[src/rtl/lsu_mem_ctrl_pkg.sv]
// Shared definitions for the load/store unit: funct3 encodings, FSM states
// and the request fault check used at accept time.
package lsu_mem_ctrl_pkg;

  localparam int unsigned DEPTH_DEFAULT = 1024;

  localparam logic [2:0] F3_B  = 3'b000;
  localparam logic [2:0] F3_H  = 3'b001;
  localparam logic [2:0] F3_W  = 3'b010;
  localparam logic [2:0] F3_BU = 3'b100;
  localparam logic [2:0] F3_HU = 3'b101;

  typedef enum logic [1:0] {
    IDLE   = 2'b00,
    ACCESS = 2'b01,
    WRITE  = 2'b10,
    RESP   = 2'b11
  } lsu_state_e;

  // Misalignment, illegal funct3 (stores only allow B/H/W) and out-of-range word index.
  function automatic logic req_fault(input logic we, input logic [2:0] f3,
                                     input logic [31:0] addr, input int unsigned depth);
    logic f;
    f = 1'b0;
    case (f3)
      F3_B:    f = 1'b0;
      F3_H:    f = addr[0];
      F3_W:    f = |addr[1:0];
      F3_BU:   f = we;
      F3_HU:   f = we | addr[0];
      default: f = 1'b1;
    endcase
    if ({2'b00, addr[31:2]} >= 32'(depth)) f = 1'b1;
    return f;
  endfunction

endpackage

[src/rtl/lsu_mem_ctrl_align.sv]
// Lane steering: little-endian extraction/extension for loads and
// byte/halfword merge into the old word for read-modify-write stores.
module lsu_mem_ctrl_align
  import lsu_mem_ctrl_pkg::*;
(
  input  logic [31:0] load_word,
  input  logic [31:0] store_old,
  input  logic [31:0] wdata,
  input  logic [1:0]  off,
  input  logic [2:0]  funct3,
  output logic [31:0] load_ext,
  output logic [31:0] store_merged
);

  logic [31:0] shifted;

  always_comb begin
    shifted = load_word >> {off, 3'b000};
    case (funct3)
      F3_B:    load_ext = {{24{shifted[7]}}, shifted[7:0]};
      F3_BU:   load_ext = {24'h000000, shifted[7:0]};
      F3_H:    load_ext = {{16{shifted[15]}}, shifted[15:0]};
      F3_HU:   load_ext = {16'h0000, shifted[15:0]};
      default: load_ext = load_word;
    endcase
  end

  always_comb begin
    store_merged = store_old;
    case (funct3)
      F3_B:    store_merged[{off, 3'b000} +: 8] = wdata[7:0];
      F3_H:    store_merged[{off[1], 4'b0000} +: 16] = wdata[15:0];
      default: store_merged = wdata;
    endcase
  end

endmodule

[src/rtl/lsu_mem_ctrl.sv]
// Load/store unit between EX/MEM and the word-addressed data memory.
// Holds the access FSM plus the latched request and response registers.
module lsu_mem_ctrl
  import lsu_mem_ctrl_pkg::*;
#(
  parameter int unsigned DEPTH = DEPTH_DEFAULT
) (
  input  logic        clk,
  input  logic        rst,
  input  logic        req_valid,
  output logic        req_ready,
  input  logic        req_we,
  input  logic [2:0]  req_funct3,
  input  logic [31:0] req_addr,
  input  logic [31:0] req_wdata,
  output logic        resp_valid,
  output logic        resp_fault,
  output logic [31:0] load_data,
  output logic [31:0] mem_a,
  output logic [31:0] mem_wd,
  output logic        mem_we,
  input  logic [31:0] mem_rd
);

  // Handshake: a request transfers on a cycle with req_valid && req_ready; req_ready is
  // high only in IDLE, and upstream keeps the request stable until it transfers.
  // resp_valid pulses for one cycle per transfer; resp_fault qualifies it.

  lsu_state_e  state_q, state_d;
  logic [31:0] addr_q, wdata_q, merge_q;
  logic [2:0]  f3_q;
  logic        we_q, fault_q;
  logic        accept, req_flt, mem_we_raw;
  logic [31:0] load_ext, store_merged;

  assign accept  = req_valid && req_ready;
  assign req_flt = req_fault(req_we, req_funct3, req_addr, DEPTH);

  lsu_mem_ctrl_align u_align (
    .load_word    (mem_rd),
    .store_old    (merge_q),
    .wdata        (wdata_q),
    .off          (addr_q[1:0]),
    .funct3       (f3_q),
    .load_ext     (load_ext),
    .store_merged (store_merged)
  );

  always_comb begin
    state_d    = state_q;
    mem_a      = 32'h0;
    mem_wd     = 32'h0;
    mem_we_raw = 1'b0;
    req_ready  = (state_q == IDLE);
    resp_valid = (state_q == RESP);
    resp_fault = (state_q == RESP) && fault_q;
    case (state_q)
      IDLE: begin
        if (accept) state_d = req_flt ? RESP : ACCESS;
      end
      ACCESS: begin
        mem_a = {2'b00, addr_q[31:2]};
        if (!we_q) begin
          state_d = RESP;
        end else if (f3_q == F3_W) begin
          mem_we_raw = 1'b1;
          mem_wd     = wdata_q;
          state_d    = RESP;
        end else begin
          state_d = WRITE;
        end
      end
      WRITE: begin
        mem_a      = {2'b00, addr_q[31:2]};
        mem_we_raw = 1'b1;
        mem_wd     = store_merged;
        state_d    = RESP;
      end
      RESP: state_d = IDLE;
      default: state_d = IDLE;
    endcase
  end

  // Gate with reset so an operation abandoned by reset never lands a write.
  assign mem_we = mem_we_raw && !rst;

  always_ff @(posedge clk) begin
    if (rst) begin
      state_q   <= IDLE;
      addr_q    <= 32'h0;
      wdata_q   <= 32'h0;
      merge_q   <= 32'h0;
      f3_q      <= 3'b000;
      we_q      <= 1'b0;
      fault_q   <= 1'b0;
      load_data <= 32'h0;
    end else begin
      state_q <= state_d;
      if (accept) begin
        addr_q  <= req_addr;
        wdata_q <= req_wdata;
        f3_q    <= req_funct3;
        we_q    <= req_we;
        fault_q <= req_flt;
      end
      if (state_q == ACCESS && !we_q) load_data <= load_ext;
      if (state_q == ACCESS && we_q)  merge_q   <= mem_rd;
    end
  end

endmodule

[config.mk]
export PLATFORM = asap7
export DESIGN_NAME = lsu_mem_ctrl
export DESIGN_NICKNAME = d
export VERILOG_FILES = /design/src/rtl/lsu_mem_ctrl_pkg.sv /design/src/rtl/lsu_mem_ctrl_align.sv /design/src/rtl/lsu_mem_ctrl.sv
export SDC_FILE = /design/constraint.sdc
export NUM_CORES = 1
export LEC_CHECK = 0
export ABC_AREA = 1
export ABC_CLOCK_PERIOD_IN_PS = 225
export BUFFER_PORTS_ARGS = -buffer_cell BUFx4_ASAP7_75t_R
export CORE_MARGIN = 3
export CORE_UTILIZATION = 47
export CORNER = BC
export DETAILED_ROUTE_END_ITERATION = 8
export HOLD_SLACK_MARGIN = 15.0
export PLACE_DENSITY = 0.71
export SLEW_MARGIN = 30
export SYNTH_ARGS = -nofsm -noshare
export SYNTH_HDL_FRONTEND = slang
export SYNTH_SLANG_ARGS = --single-unit
[constraint.sdc]
# times in ps, capacitances in fF
create_clock -name clk -period 225 [get_ports clk]
set_input_delay 11.25 -clock clk [delete_from_list [all_inputs] [get_ports clk]]
set_output_delay 11.25 -clock clk [all_outputs]
set_load 1 [all_outputs]
==> run_results.csv, run 1 <==
group,metric,value,unit
power_and_ir_drop,power_density,16920,nW/µm²
grt,grt_pass1_vias,11098,
worst_setup_path,crit_type,"reg2out",
grt,grt_max_degree,55,
final_layout,diodes,0,
power_and_ir_drop,pwr-share-seq,33.4,%
grt,grt_pass1_wl,6.169,mm
place,port_buffers,200,
worst_setup_path,arrival,236,ps
power_and_ir_drop,p_int,0.002213,W
clock_tree,clk_path_buf_depth,2,
logic_synthesis,seq_area_frac_synth,30.13,%
floorplan,fp.dieW,22.67,µm
clock_tree,root_buffer,"BUFx4",
final_layout,multiInputGateArea,80.06,µm²
timing,finalWorstSetupSlack,-22.20,ps
timing,fmax,4045,MHz
clock_tree,cts_tree,"done",
timing,tightest_slew,99.98,ps
power_and_ir_drop,p_leak,129.2,nW
power_and_ir_drop,ir_drop,8.850,mV
logic_synthesis,ys_top_cells_by_area,"DFFHQNx1 (30%), AOI21x1 (11%), NAND2x1 (11%)",
route,drt.antenna.violating_nets,0,
grt,grt-ovfl-total,0,
clock_tree,cts_sinks,135,
place,gp_congestion,0.5636,
logic_synthesis,syn-cell-area,130.6,µm²
floorplan,die_area,514.0,µm²
run_status,failed_checks,"negative setup slack",
worst_hold_path,holdCritPathClass,"in2reg",
final_layout,utilization,72.64,%
floorplan,rows,60,
logic_synthesis,synth_top_cell_area_share,30.13,%
logic_synthesis,yosysWarnings,1,
route,wl,4.345,mm
power_and_ir_drop,power,0.003312,W
route,drt_iter0_drc,197,
route,drc,0,
floorplan,pin_count,203,
clock_tree,cts_made_buffers,17,
grt,grt_use_total,9.521,%
job,cap_violations,0,
timing,setup_violations,56,
clock_tree,clk_transition_reported_paths,14,ps
worst_setup_path,worstSetupEndpointType,"output pin",
logic_synthesis,synth.avg_cell_area,0.1126,µm²
logic_synthesis,synth_cell_types,22,
final_layout,fin_nets,1885,
clock_tree,clk_latency,63,ps
timing,fin_crit_sh,109.9,%
route,vias,12649,
route,drtPass1Iterations,4,
timing,rsz0062_at_grt,"true",
route,wl_per_cell,2.270,µm
final_layout,final_common_cell,"BUFx2",
final_layout,layout_common_cells,"BUFx2 (416), BUFx4 (174), INVx1 (159), NAND2x1 (136), OA21x2 (134)",
clock_tree,h-tree-depth,4,
power_and_ir_drop,p_comb_share,35.5,%
timing,hold_violations,0,
worst_setup_path,worst_path_most_repeated_cell,"NAND2x1",
run_status,outcome,"finished, violations left",
worst_setup_path,cp_slowest_cell,"DFFHQNx2",
timing,slew_headroom,68.76,%
worst_setup_path,critPathRequiredTime,214,ps
worst_setup_path,crit_chain,"BUFx12f > NOR2x1 > BUFx6f > NAND2x1 > AOI21x1 > OAI21x1 > NAND2x1 > BUFx4",
final_layout,synthToLayoutAreaGrowth,49.81,%
power_and_ir_drop,p_clk_share,31.1,%
final_layout,drive_gt1_share,52.95,%
logic_synthesis,synth.largest_area_cell,"DFFHQNx1",
final_layout,regArea,39.42,µm²
power_and_ir_drop,switching_share,33.17,%
floorplan,start_util,48.48,%
worst_setup_path,start_kind,"flip-flop",
logic_synthesis,syn_inst,1160,
worst_setup_path,critPathMaxStageDelay,48,ps
worst_setup_path,critPathMaxFanout,11,
final_layout,nFillCells,1250,
place,dp_hpwl,2.948,mm
timing,fin_skew,4.471,ps
timing,fin_crit,247.2,ps
timing,fin_setup_tns,-660.6,ps
floorplan,core,269.4,µm²
power_and_ir_drop,switchingPower,0.001099,W
floorplan,fp.dieH,22.67,µm
route,viasPerCell,6.609,
timing,final_max_slew_viol_count,0,
logic_synthesis,ys_seq_elements,135,
==> path summary, 6_finish.rpt <==
| kind | endpoint | cells after the start | start | slack [ps] |
|---|---|---|---|---|
| min reg2reg | load_data[25] | 2 | load_data[25] | 46 |
| max reg2reg | wdata_q[30] | 8 | state_q[0] | 0.2 |
| max | mem_wd[19] | 8 | addr_q[1] | -22 |
| min | merge_q[6] | 7 | mem_rd[6] | 16 |
==> cell families after synthesis <==
group,count (synthesis),share of synthesized area [%]
flip-flops,135,30.13
AO/OA/AOI/OAI,448,37.12
buffers and inverters,253,10.80
AND/OR/NAND/NOR,323,21.91
other,1,0.03348
==> power groups by stage <==
stage / logic, W / clock network [W] / registers (W)
2_1_floorplan: 0.000676 / 0 / 0.00112
3_3_place_gp: 0.000899 / 0 / 0.00113
3_5_place_dp: 0.000902 / 0 / 0.00113
4_1_cts: 0.00110 / 0.00103 / 0.00110
5_1_grt: 0.00122 / 0.00106 / 0.00111
6_report: 0.00117 / 0.00103 / 0.00111
==> cell type report <==
class | instances | share of cell area [%]
sequential | 135 | 20.14
tie | 2 | 0.04470
clock inverter | 10 | 0.7077
inverter | 167 | 3.807
clock buffer | 21 | 2.302
tap | 120 | 1.788
multi-input combinational | 774 | 40.91
timing repair buffer | 685 | 30.30
==> sequential cells by signal (all words and copies together) (netlist names) <==
name	flops
addr_q	32
load_data	32
merge_q	32
wdata_q	32
f3_q	3
state_q	2
fault_q	1
we_q	1
==> Yosys cell counts <==
library cell  count
BUFx2            70
INVx2             3
AND2x4            2
BUFx6f            3
AO21x1           72
OA211x2          31
NOR3x1            1
BUFx3            10
AND3x1            4
OA21x2          134
AND2x2           10
OAI22x1          10
NOR2x2            1
NAND2x1         158
NOR2x1          145
DFFHQNx1        135
INVx1           164
NAND2x2           2
OAI21x1          81
TIELOx1           1
AOI21x1         120
BUFx4f            3
==> per-stage QoR <==
stage,cell area (µm²),instances,hold WS (ps),worst slack [ps]
5_1_grt,195.7,1914,14.90,-26.26
3_5_place_dp,152.0,1434,34.07,15.08
6_report,195.7,1914,15.55,-22.20
4_1_cts,185.2,1792,-20.08,-16.01
3_3_place_gp,152.0,1434,33.92,17.74
2_1_floorplan,130.7,1161,14.37,43.53
==> metal layers <==
layer	share of wire (%)	track usage [%]	wire length [µm]	up-vias
M7	0	0	0	-
M6	0	0	0	0
M5	3.4	2.521	149	0
M4	14	4.987	595	121
M3	48	18.35	2086	821
M2	35	20.56	1514	6732
M1	-	-	-	4975
==> worst max-delay path, delay by kind of cell, from the launching register on <==
family                 cells  cell delay [ps]
buffers and inverters      3               56
AND/OR/NAND/NOR            3               36
AO/OA/AOI/OAI              2               25
flip-flops                 1               48
==> repair_timing <==
item | CTS | global route
pin swaps | 19 | 28
hold endpoints to repair | 135 | 87
hold buffers | 299 | 117
resized for setup | 72 | 39
setup buffers | 22 | 4
setup endpoints to repair | 63 | 63
cloned | 6 | 1
No activity file was read; power rests on OpenSTA's default activity.
==> inputs of run 2 (changes only) <==
==> constraint.sdc (replaced) <==
# times in ps, capacitances in fF
create_clock -name clk -period 225 [get_ports clk]
set_input_delay 22.5 -clock clk [delete_from_list [all_inputs] [get_ports clk]]
set_output_delay 22.5 -clock clk [all_outputs]
set_load 1 [all_outputs]
==> run 2 against run 1 <==
  * Die area unchanged
  * The run still ends with negative setup slack unresolved
  * Critical path type unchanged
  * Clock skew down 0.60 ps
  * Sequential share of layout area rose by 0.70 points
  * Sequential power barely moved
  * First-iteration DRC count is 0.51% lower
  * Routed wire length fell by 1.0%
  * Clock-buffer cell count stayed put
  * Non-clock buffer count shrank 103
  * Largest cell class unchanged
  * Worst setup slack lost 9.7 ps
  * Combinational power about the same
  * Highest routed layer is now M6
  * Global-route usage grew 0.13 points
  * Hold slack improved by 0.98 ps
==> run_results.csv, run 2 (synthesized netlist as in run 1, its figures left out) <==
group,metric,value,unit
run_status,outcome,"finished, violations left",
run_status,failed_checks,"negative setup slack",
worst_setup_path,worstSetupEndpointType,"output pin",
final_layout,diodes,0,
final_layout,nFillCells,1374,
grt,grt_pass1_wl,6.248,mm
timing,rsz0062_at_grt,"true",
final_layout,drive_gt1_share,49.68,%
grt,grt_use_total,9.656,%
place,dp_hpwl,2.953,mm
route,drt.antenna.violating_nets,0,
worst_setup_path,arrival,234,ps
grt,grt-ovfl-total,0,
timing,finalWorstSetupSlack,-31.87,ps
worst_hold_path,whs_endpoint,"load_data[1]",
floorplan,rows,60,
clock_tree,clk_transition_reported_paths,13,ps
worst_setup_path,reg2reg_to,"load_data[12]",
clock_tree,h-tree-depth,4,
timing,fin_hold_ws,16.53,ps
timing,final_max_slew_viol_count,0,
worst_setup_path,critPathRequiredTime,203,ps
floorplan,pin_count,203,
timing,fmax,3893,MHz
final_layout,fin_cells,1813,
floorplan,fp.dieH,22.67,µm
route,drtPass1Iterations,4,
power_and_ir_drop,power_density,17590,nW/µm²
worst_setup_path,r2r_slack,7,ps
worst_setup_path,crit_chain,"BUFx24 > BUFx6f > NOR2x1 > AOI21x1 > OAI21x1 > OAI21x1 > NAND2x1 > BUFx4",
timing,hold_violations,0,
route,drt_iter0_drc,196,
worst_setup_path,critPathMaxFanout,10,
final_layout,layout_common_cells,"BUFx2 (314), INVx1 (158), NAND2x1 (155), BUFx4 (154), OA21x2 (134)",
worst_setup_path,rr_startpoint,"addr_q[1]",
clock_tree,cts_tree,"done",
floorplan,fp.dieW,22.67,µm
timing,fin_crit,256.9,ps
clock_tree,clk_path_buf_depth,2,
floorplan,die_area,514.0,µm²
worst_setup_path,crit_type,"reg2out",
grt,grt_pass1_vias,10904,
clock_tree,root_buffer,"BUFx4",
worst_hold_path,hold_path_startpoint,"mem_rd[1]",
worst_setup_path,r2r_cells,8,
worst_setup_path,start_kind,"flip-flop",
final_layout,fin_nets,1784,
final_layout,synthToLayoutAreaGrowth,44.77,%
worst_setup_path,critPathMaxStageDelay,55,ps
route,drc,0,
route,viasPerCell,6.670,
timing,fin_crit_sh,114.2,%
timing,fin_skew,3.870,ps
final_layout,utilization,70.19,%
timing,setup_violations,61,
worst_hold_path,holdCritPathClass,"in2reg",
grt,grt_max_degree,37,
timing,tightest_slew,87.43,ps
place,dp.cells,1429,
power_and_ir_drop,ir_drop,12.28,mV
clock_tree,cts_sinks,135,
worst_hold_path,hold_depth,6,
clock_tree,cts_made_buffers,17,
worst_setup_path,worst_path_most_repeated_cell,"OAI21x1",
route,vias,12092,
final_layout,final_common_cell,"BUFx2",
clock_tree,clk_latency,63,ps
worst_setup_path,cp_slowest_cell,"DFFHQNx2",
place,port_buffers,200,
timing,slew_headroom,72.68,%
place,gp_congestion,0.5562,
floorplan,core,269.4,µm²
route,wl_per_cell,2.372,µm
route,wl,4.301,mm
floorplan,start_util,48.48,%
job,cap_violations,0,
power_and_ir_drop,power,0.003327,W
power_and_ir_drop,p_leak,126.3,nW
==> run 2: cell types whose count changed in the layout (fill, tap and decap cells not counted), sizes merged <==
cell     change
CKINVDC      -1
BUF        -103
AND2         +1
INV          +1
NOR2         +1
==> run 2: per-stage QoR <==
stage	setup WS, ps	instance area [µm²]	setup TNS, ps
2_1_floorplan	32.28	130.7	0
3_3_place_gp	5.289	151.7	0
3_5_place_dp	3.181	151.7	0
4_1_cts	-30.71	183.2	-1345
5_1_grt	-40.55	189.1	-1544
6_report	-31.87	189.1	-1007
==> run 2: final cells by class <==
| cell class | instances | area [µm²] | area share, % |
|---|---|---|---|
| Multi-Input combinational cell | 776 | 79.75 | 42.17 |
| Clock buffer | 21 | 4.709 | 2.490 |
| Sequential cell | 135 | 39.42 | 20.85 |
| Tap cell | 120 | 3.499 | 1.850 |
| Clock inverter | 10 | 1.166 | 0.6168 |
| Inverter | 167 | 7.538 | 3.986 |
| Tie cell | 2 | 0.08748 | 0.04626 |
| Timing Repair Buffer | 582 | 52.94 | 27.99 |
==> run 2: critical path, delay by kind of cell, from the launching register on <==
kind                   cells  cell delay (ps)
DFF                        1               55
buffers and inverters      3               62
AOI/OAI and AO/OA          3               29
and+or+nand+nor            2               21
==> run 2: worst max-delay path by stage <==
stage | from | to | slack, ps | cells after the start
after global routing | addr_q[1] | mem_wd[2] | -41 | 8
after detailed placement | addr_q[0] | load_data[14] | 3 | 6
final | addr_q[1] | mem_wd[12] | -32 | 8
after floorplan | state_q[1] | mem_we | 32 | 7
after CTS | addr_q[1] | mem_wd[4] | -31 | 8
after global placement | addr_q[0] | load_data[8] | 5 | 6
==> run 2: metal layers <==
| metal | GRT usage (%) | up-vias | routed length, µm |
|---|---|---|---|
| M1 | - | 4775 | - |
| M2 | 20.96 | 6353 | 1510 |
| M3 | 18.56 | 827 | 2002 |
| M4 | 4.858 | 133 | 616 |
| M5 | 2.685 | 4 | 168 |
| M6 | 0 | 0 | 3 |
| M7 | 0 | - | 0 |
==> run 2: report_power, final <==
group	internal [W]	switching (W)	total (W)	leakage, nW
clock	0.000628	0.000432	0.00106	5.32
combinational	0.000567	0.000590	0.00116	98.8
sequential	0.00103	0.0000762	0.00111	22.1
total	0.00223	0.00110	0.00333	126
==> run 2: repair_timing <==
action / CTS / global route
endpoints found under the hold margin: 135 / 20
endpoints found under the setup margin: 63 / 75
hold buffers: 296 / 18
pin swaps: 7 / 37
resized for setup: 59 / 92
setup buffers: 11 / 13
gates cloned: 7 / 8
==> inputs of run 3 (changes only) <==
--- a/config.mk
+++ b/config.mk
@@ -5,7 +5,6 @@
 export SDC_FILE = /design/constraint.sdc
 export NUM_CORES = 1
 export LEC_CHECK = 0
-export ABC_AREA = 1
 export ABC_CLOCK_PERIOD_IN_PS = 225
 export BUFFER_PORTS_ARGS = -buffer_cell BUFx4_ASAP7_75t_R
 export CORE_MARGIN = 3
@@ -13,8 +12,8 @@
 export CORNER = BC
 export DETAILED_ROUTE_END_ITERATION = 8
 export HOLD_SLACK_MARGIN = 15.0
-export PLACE_DENSITY = 0.71
-export SLEW_MARGIN = 30
+export PLACE_DENSITY = 0.73
+export SLEW_MARGIN = 20
 export SYNTH_ARGS = -nofsm -noshare
 export SYNTH_HDL_FRONTEND = slang
 export SYNTH_SLANG_ARGS = --single-unit
==> run 3 against run 2 <==
  * The flow still finishes with violations (negative setup slack)
  * Hold slack better by 0.27 ps
  * Core utilization up 6.6 points
  * Clock-buffer cell count down 3
  * Critical path depth fell by 1
  * Power shrank 5.3%
  * Clock skew down 1.2 ps
  * Sequential share of layout area is 3.6 points higher
  * Area after synthesis shrank 23%
  * Non-clock buffer count fell by 2
  * Largest cell class unchanged
==> run_results.csv, run 3 <==
group,metric,value,unit
run_status,outcome,"finished, violations left",
run_status,failed_checks,"negative setup slack",
route,wl,3.721,mm
logic_synthesis,synth_compound_area_share,35.57,%
final_layout,drive_gt1_share,64.49,%
logic_synthesis,synth_simple_gate_area_share,16.85,%
timing,fin_crit_sh,117.7,%
floorplan,rows,53,
grt,grt-ovfl-total,0,
logic_synthesis,synth_top_cell_area_share,38.94,%
timing,final_max_slew_viol_count,0,
clock_tree,clk_transition_reported_paths,14,ps
logic_synthesis,synth.avg_cell_area,0.1330,µm²
clock_tree,h-tree-depth,4,
worst_setup_path,critPathMaxFanout,5,
timing,fin_setup_tns,-1580,ps
timing,fin_skew,2.714,ps
worst_setup_path,start_kind,"flip-flop",
logic_synthesis,ys_top_cells_by_area,"DFFHQNx1 (39%), OA211x2 (14%), NAND2x1 (8.4%)",
timing,rsz0062_at_grt,"true",
worst_setup_path,critPathRequiredTime,203,ps
logic_synthesis,ys_seq_elements,135,
logic_synthesis,synth_comb_area_leader,"compound AO/OA/AOI/OAI gates",
route,drtPass1Iterations,4,
logic_synthesis,synth_most_common_cell,"DFFHQNx1",
route,drt.antenna.violating_nets,0,
logic_synthesis,yosysWarnings,1,
power_and_ir_drop,p_leak,108.0,nW
grt,busiest_layer,"M2",
final_layout,stdcell_area,160.9,µm²
grt,grt_use_total,9.481,%
grt,grt_pass1_vias,8760,
timing,fin_hold_ws,16.81,ps
clock_tree,clk_path_buf_depth,2,
place,dp_hpwl,2.408,mm
worst_setup_path,worstSetupEndpointType,"output pin",
clock_tree,cts_sinks,135,
grt,grt_util_m4,6.286,%
logic_synthesis,synth_common_cells,"DFFHQNx1 (135), OA211x2 (123), NAND2x1 (97)",
floorplan,start_util,48.27,%
power_and_ir_drop,power_density,19590,nW/µm²
route,drt_iter0_drc,303,
floorplan,die_area,427.0,µm²
timing,finalWorstSetupSlack,-39.79,ps
final_layout,layout_common_cells,"BUFx2 (314), BUFx4 (138), DFFHQNx1 (133), OA211x2 (123), NAND2x1 (94)",
logic_synthesis,synth_ff_type,"DFFHQNx1",
grt,grt_max_degree,57,
timing,setup_violations,74,
route,wl_m3,1.710,mm
place,port_buffers,200,
final_layout,final_common_cell,"BUFx2",
logic_synthesis,synth_xor_area_share,0.1587,%
job,cap_violations,0,
logic_synthesis,syn-cell-area,101.1,µm²
floorplan,core,209.4,µm²
clock_tree,clk_latency,62,ps
route,wl_m4,623,µm
final_layout,synthToLayoutAreaGrowth,59.15,%
final_layout,diodes,0,
timing,hold_violations,0,
floorplan,fp.dieH,20.67,µm
final_layout,fin_nets,1394,
grt,grt_pass1_wl,5.106,mm
clock_tree,root_buffer,"BUFx4",
route,vias,10272,
floorplan,pin_count,203,
logic_synthesis,seq_area_frac_synth,38.94,%
timing,slew_headroom,65.21,%
timing,tightest_slew,111.3,ps
route,wl_per_cell,2.639,µm
logic_synthesis,async_reset_ff_share,0,%
route,drc,0,
worst_hold_path,holdCritPathClass,"in2reg",
route,wl_m2,1.142,mm
timing,fin_crit,264.8,ps
timing,fmax,3777,MHz
logic_synthesis,synth_fa_ha_area_share,0,%
logic_synthesis,synth_cell_types,31,
place,gp_congestion,0.5796,
power_and_ir_drop,power,0.003152,W
grt,gr-usage-m3,17.49,%
place,postPlaceCellArea,122.6,µm²
logic_synthesis,syn_inst,760,
worst_setup_path,arrival,242,ps
worst_setup_path,crit_type,"reg2out",
power_and_ir_drop,ir_drop,7.585,mV
floorplan,fp.dieW,20.67,µm
clock_tree,cts_made_buffers,17,
grt,use_m2,18.47,%
logic_synthesis,synth.largest_area_cell,"DFFHQNx1",
route,viasPerCell,7.285,
clock_tree,cts_tree,"done",
run 3: changes by cell type in the layout (fill, tap and decap cells not counted), sizes merged, moves of 30 or more:
cell / before / now
AO21: 72 / 42
AOI21: 120 / 16
INV: 176 / 73
NAND2: 161 / 99
NOR2: 147 / 41
OA21: 134 / 37
OA211: 31 / 123
OAI21: 81 / 9
run 3: layout make-up:
type	instances	area [µm²]
clock buffers	18	3.805
clock inverters	14	2.610
repair buffers	580	53.61
flip-flops and latches	135	39.40
multi-input cells	492	55.40
well taps	106	3.091
inverters	63	2.872
tie cells	2	0.08748
fillers	859	48.54
run 3: timing repair:
action | CTS | global route
pin swaps | 27 | 34
setup buffers | 15 | 18
hold buffers | 219 | 95
setup endpoints to repair | 63 | 125
gates cloned | 6 | 2
gates resized for setup | 123 | 52
hold endpoints to repair | 134 | 58
run 3: critical path, cell delays in order (launching register included):
cell	delay, ps
DFFHQNx1	44
BUFx6f	19
INVx3	5
OR4x2	40
OA222x2	23
OR3x1	25
OAI21x1	8
BUFx4f	14
run 3: metrics by stage:
stage	cells	utilization (%)	setup WS [ps]
2_1_floorplan	761	-	24.33
3_3_place_gp	1026	58.53	7.164
3_5_place_dp	1026	58.53	5.955
4_1_cts	1298	71.93	-39.85
5_1_grt	1410	76.82	-47.90
6_report	1410	76.82	-39.79
run 3: path summary, 6_finish.rpt:
path	start	endpoint	cells after the start	slack, ps
setup / recovery	f3_q[2]	mem_wd[24]	7	-40
hold / removal	mem_rd[20]	load_data[20]	5	17
setup reg to reg	f3_q[2]	load_data[16]	9	-2
hold reg to reg	load_data[28]	load_data[28]	1	43
run 3: cell families after synthesis:
logic type,Yosys count
compound gates,297
simple gates,191
xor+xnor,1
other cells,1
buf+inv,135
flops,135
run 3: power by group:
| part | switching, W | internal (W) | leakage, nW |
|---|---|---|---|
| Clock | 0.000497 | 0.000543 | 5.21 |
| Combinational | 0.000435 | 0.000565 | 80.8 |
| Sequential | 0.0000801 | 0.00103 | 22.1 |
run 3: layer usage:
layer,part of all wire (%),vias to the layer above
M7,0,-
M6,0,0
M5,6.6,4
M4,17,172
M3,46,888
M2,31,5398
M1,-,3810
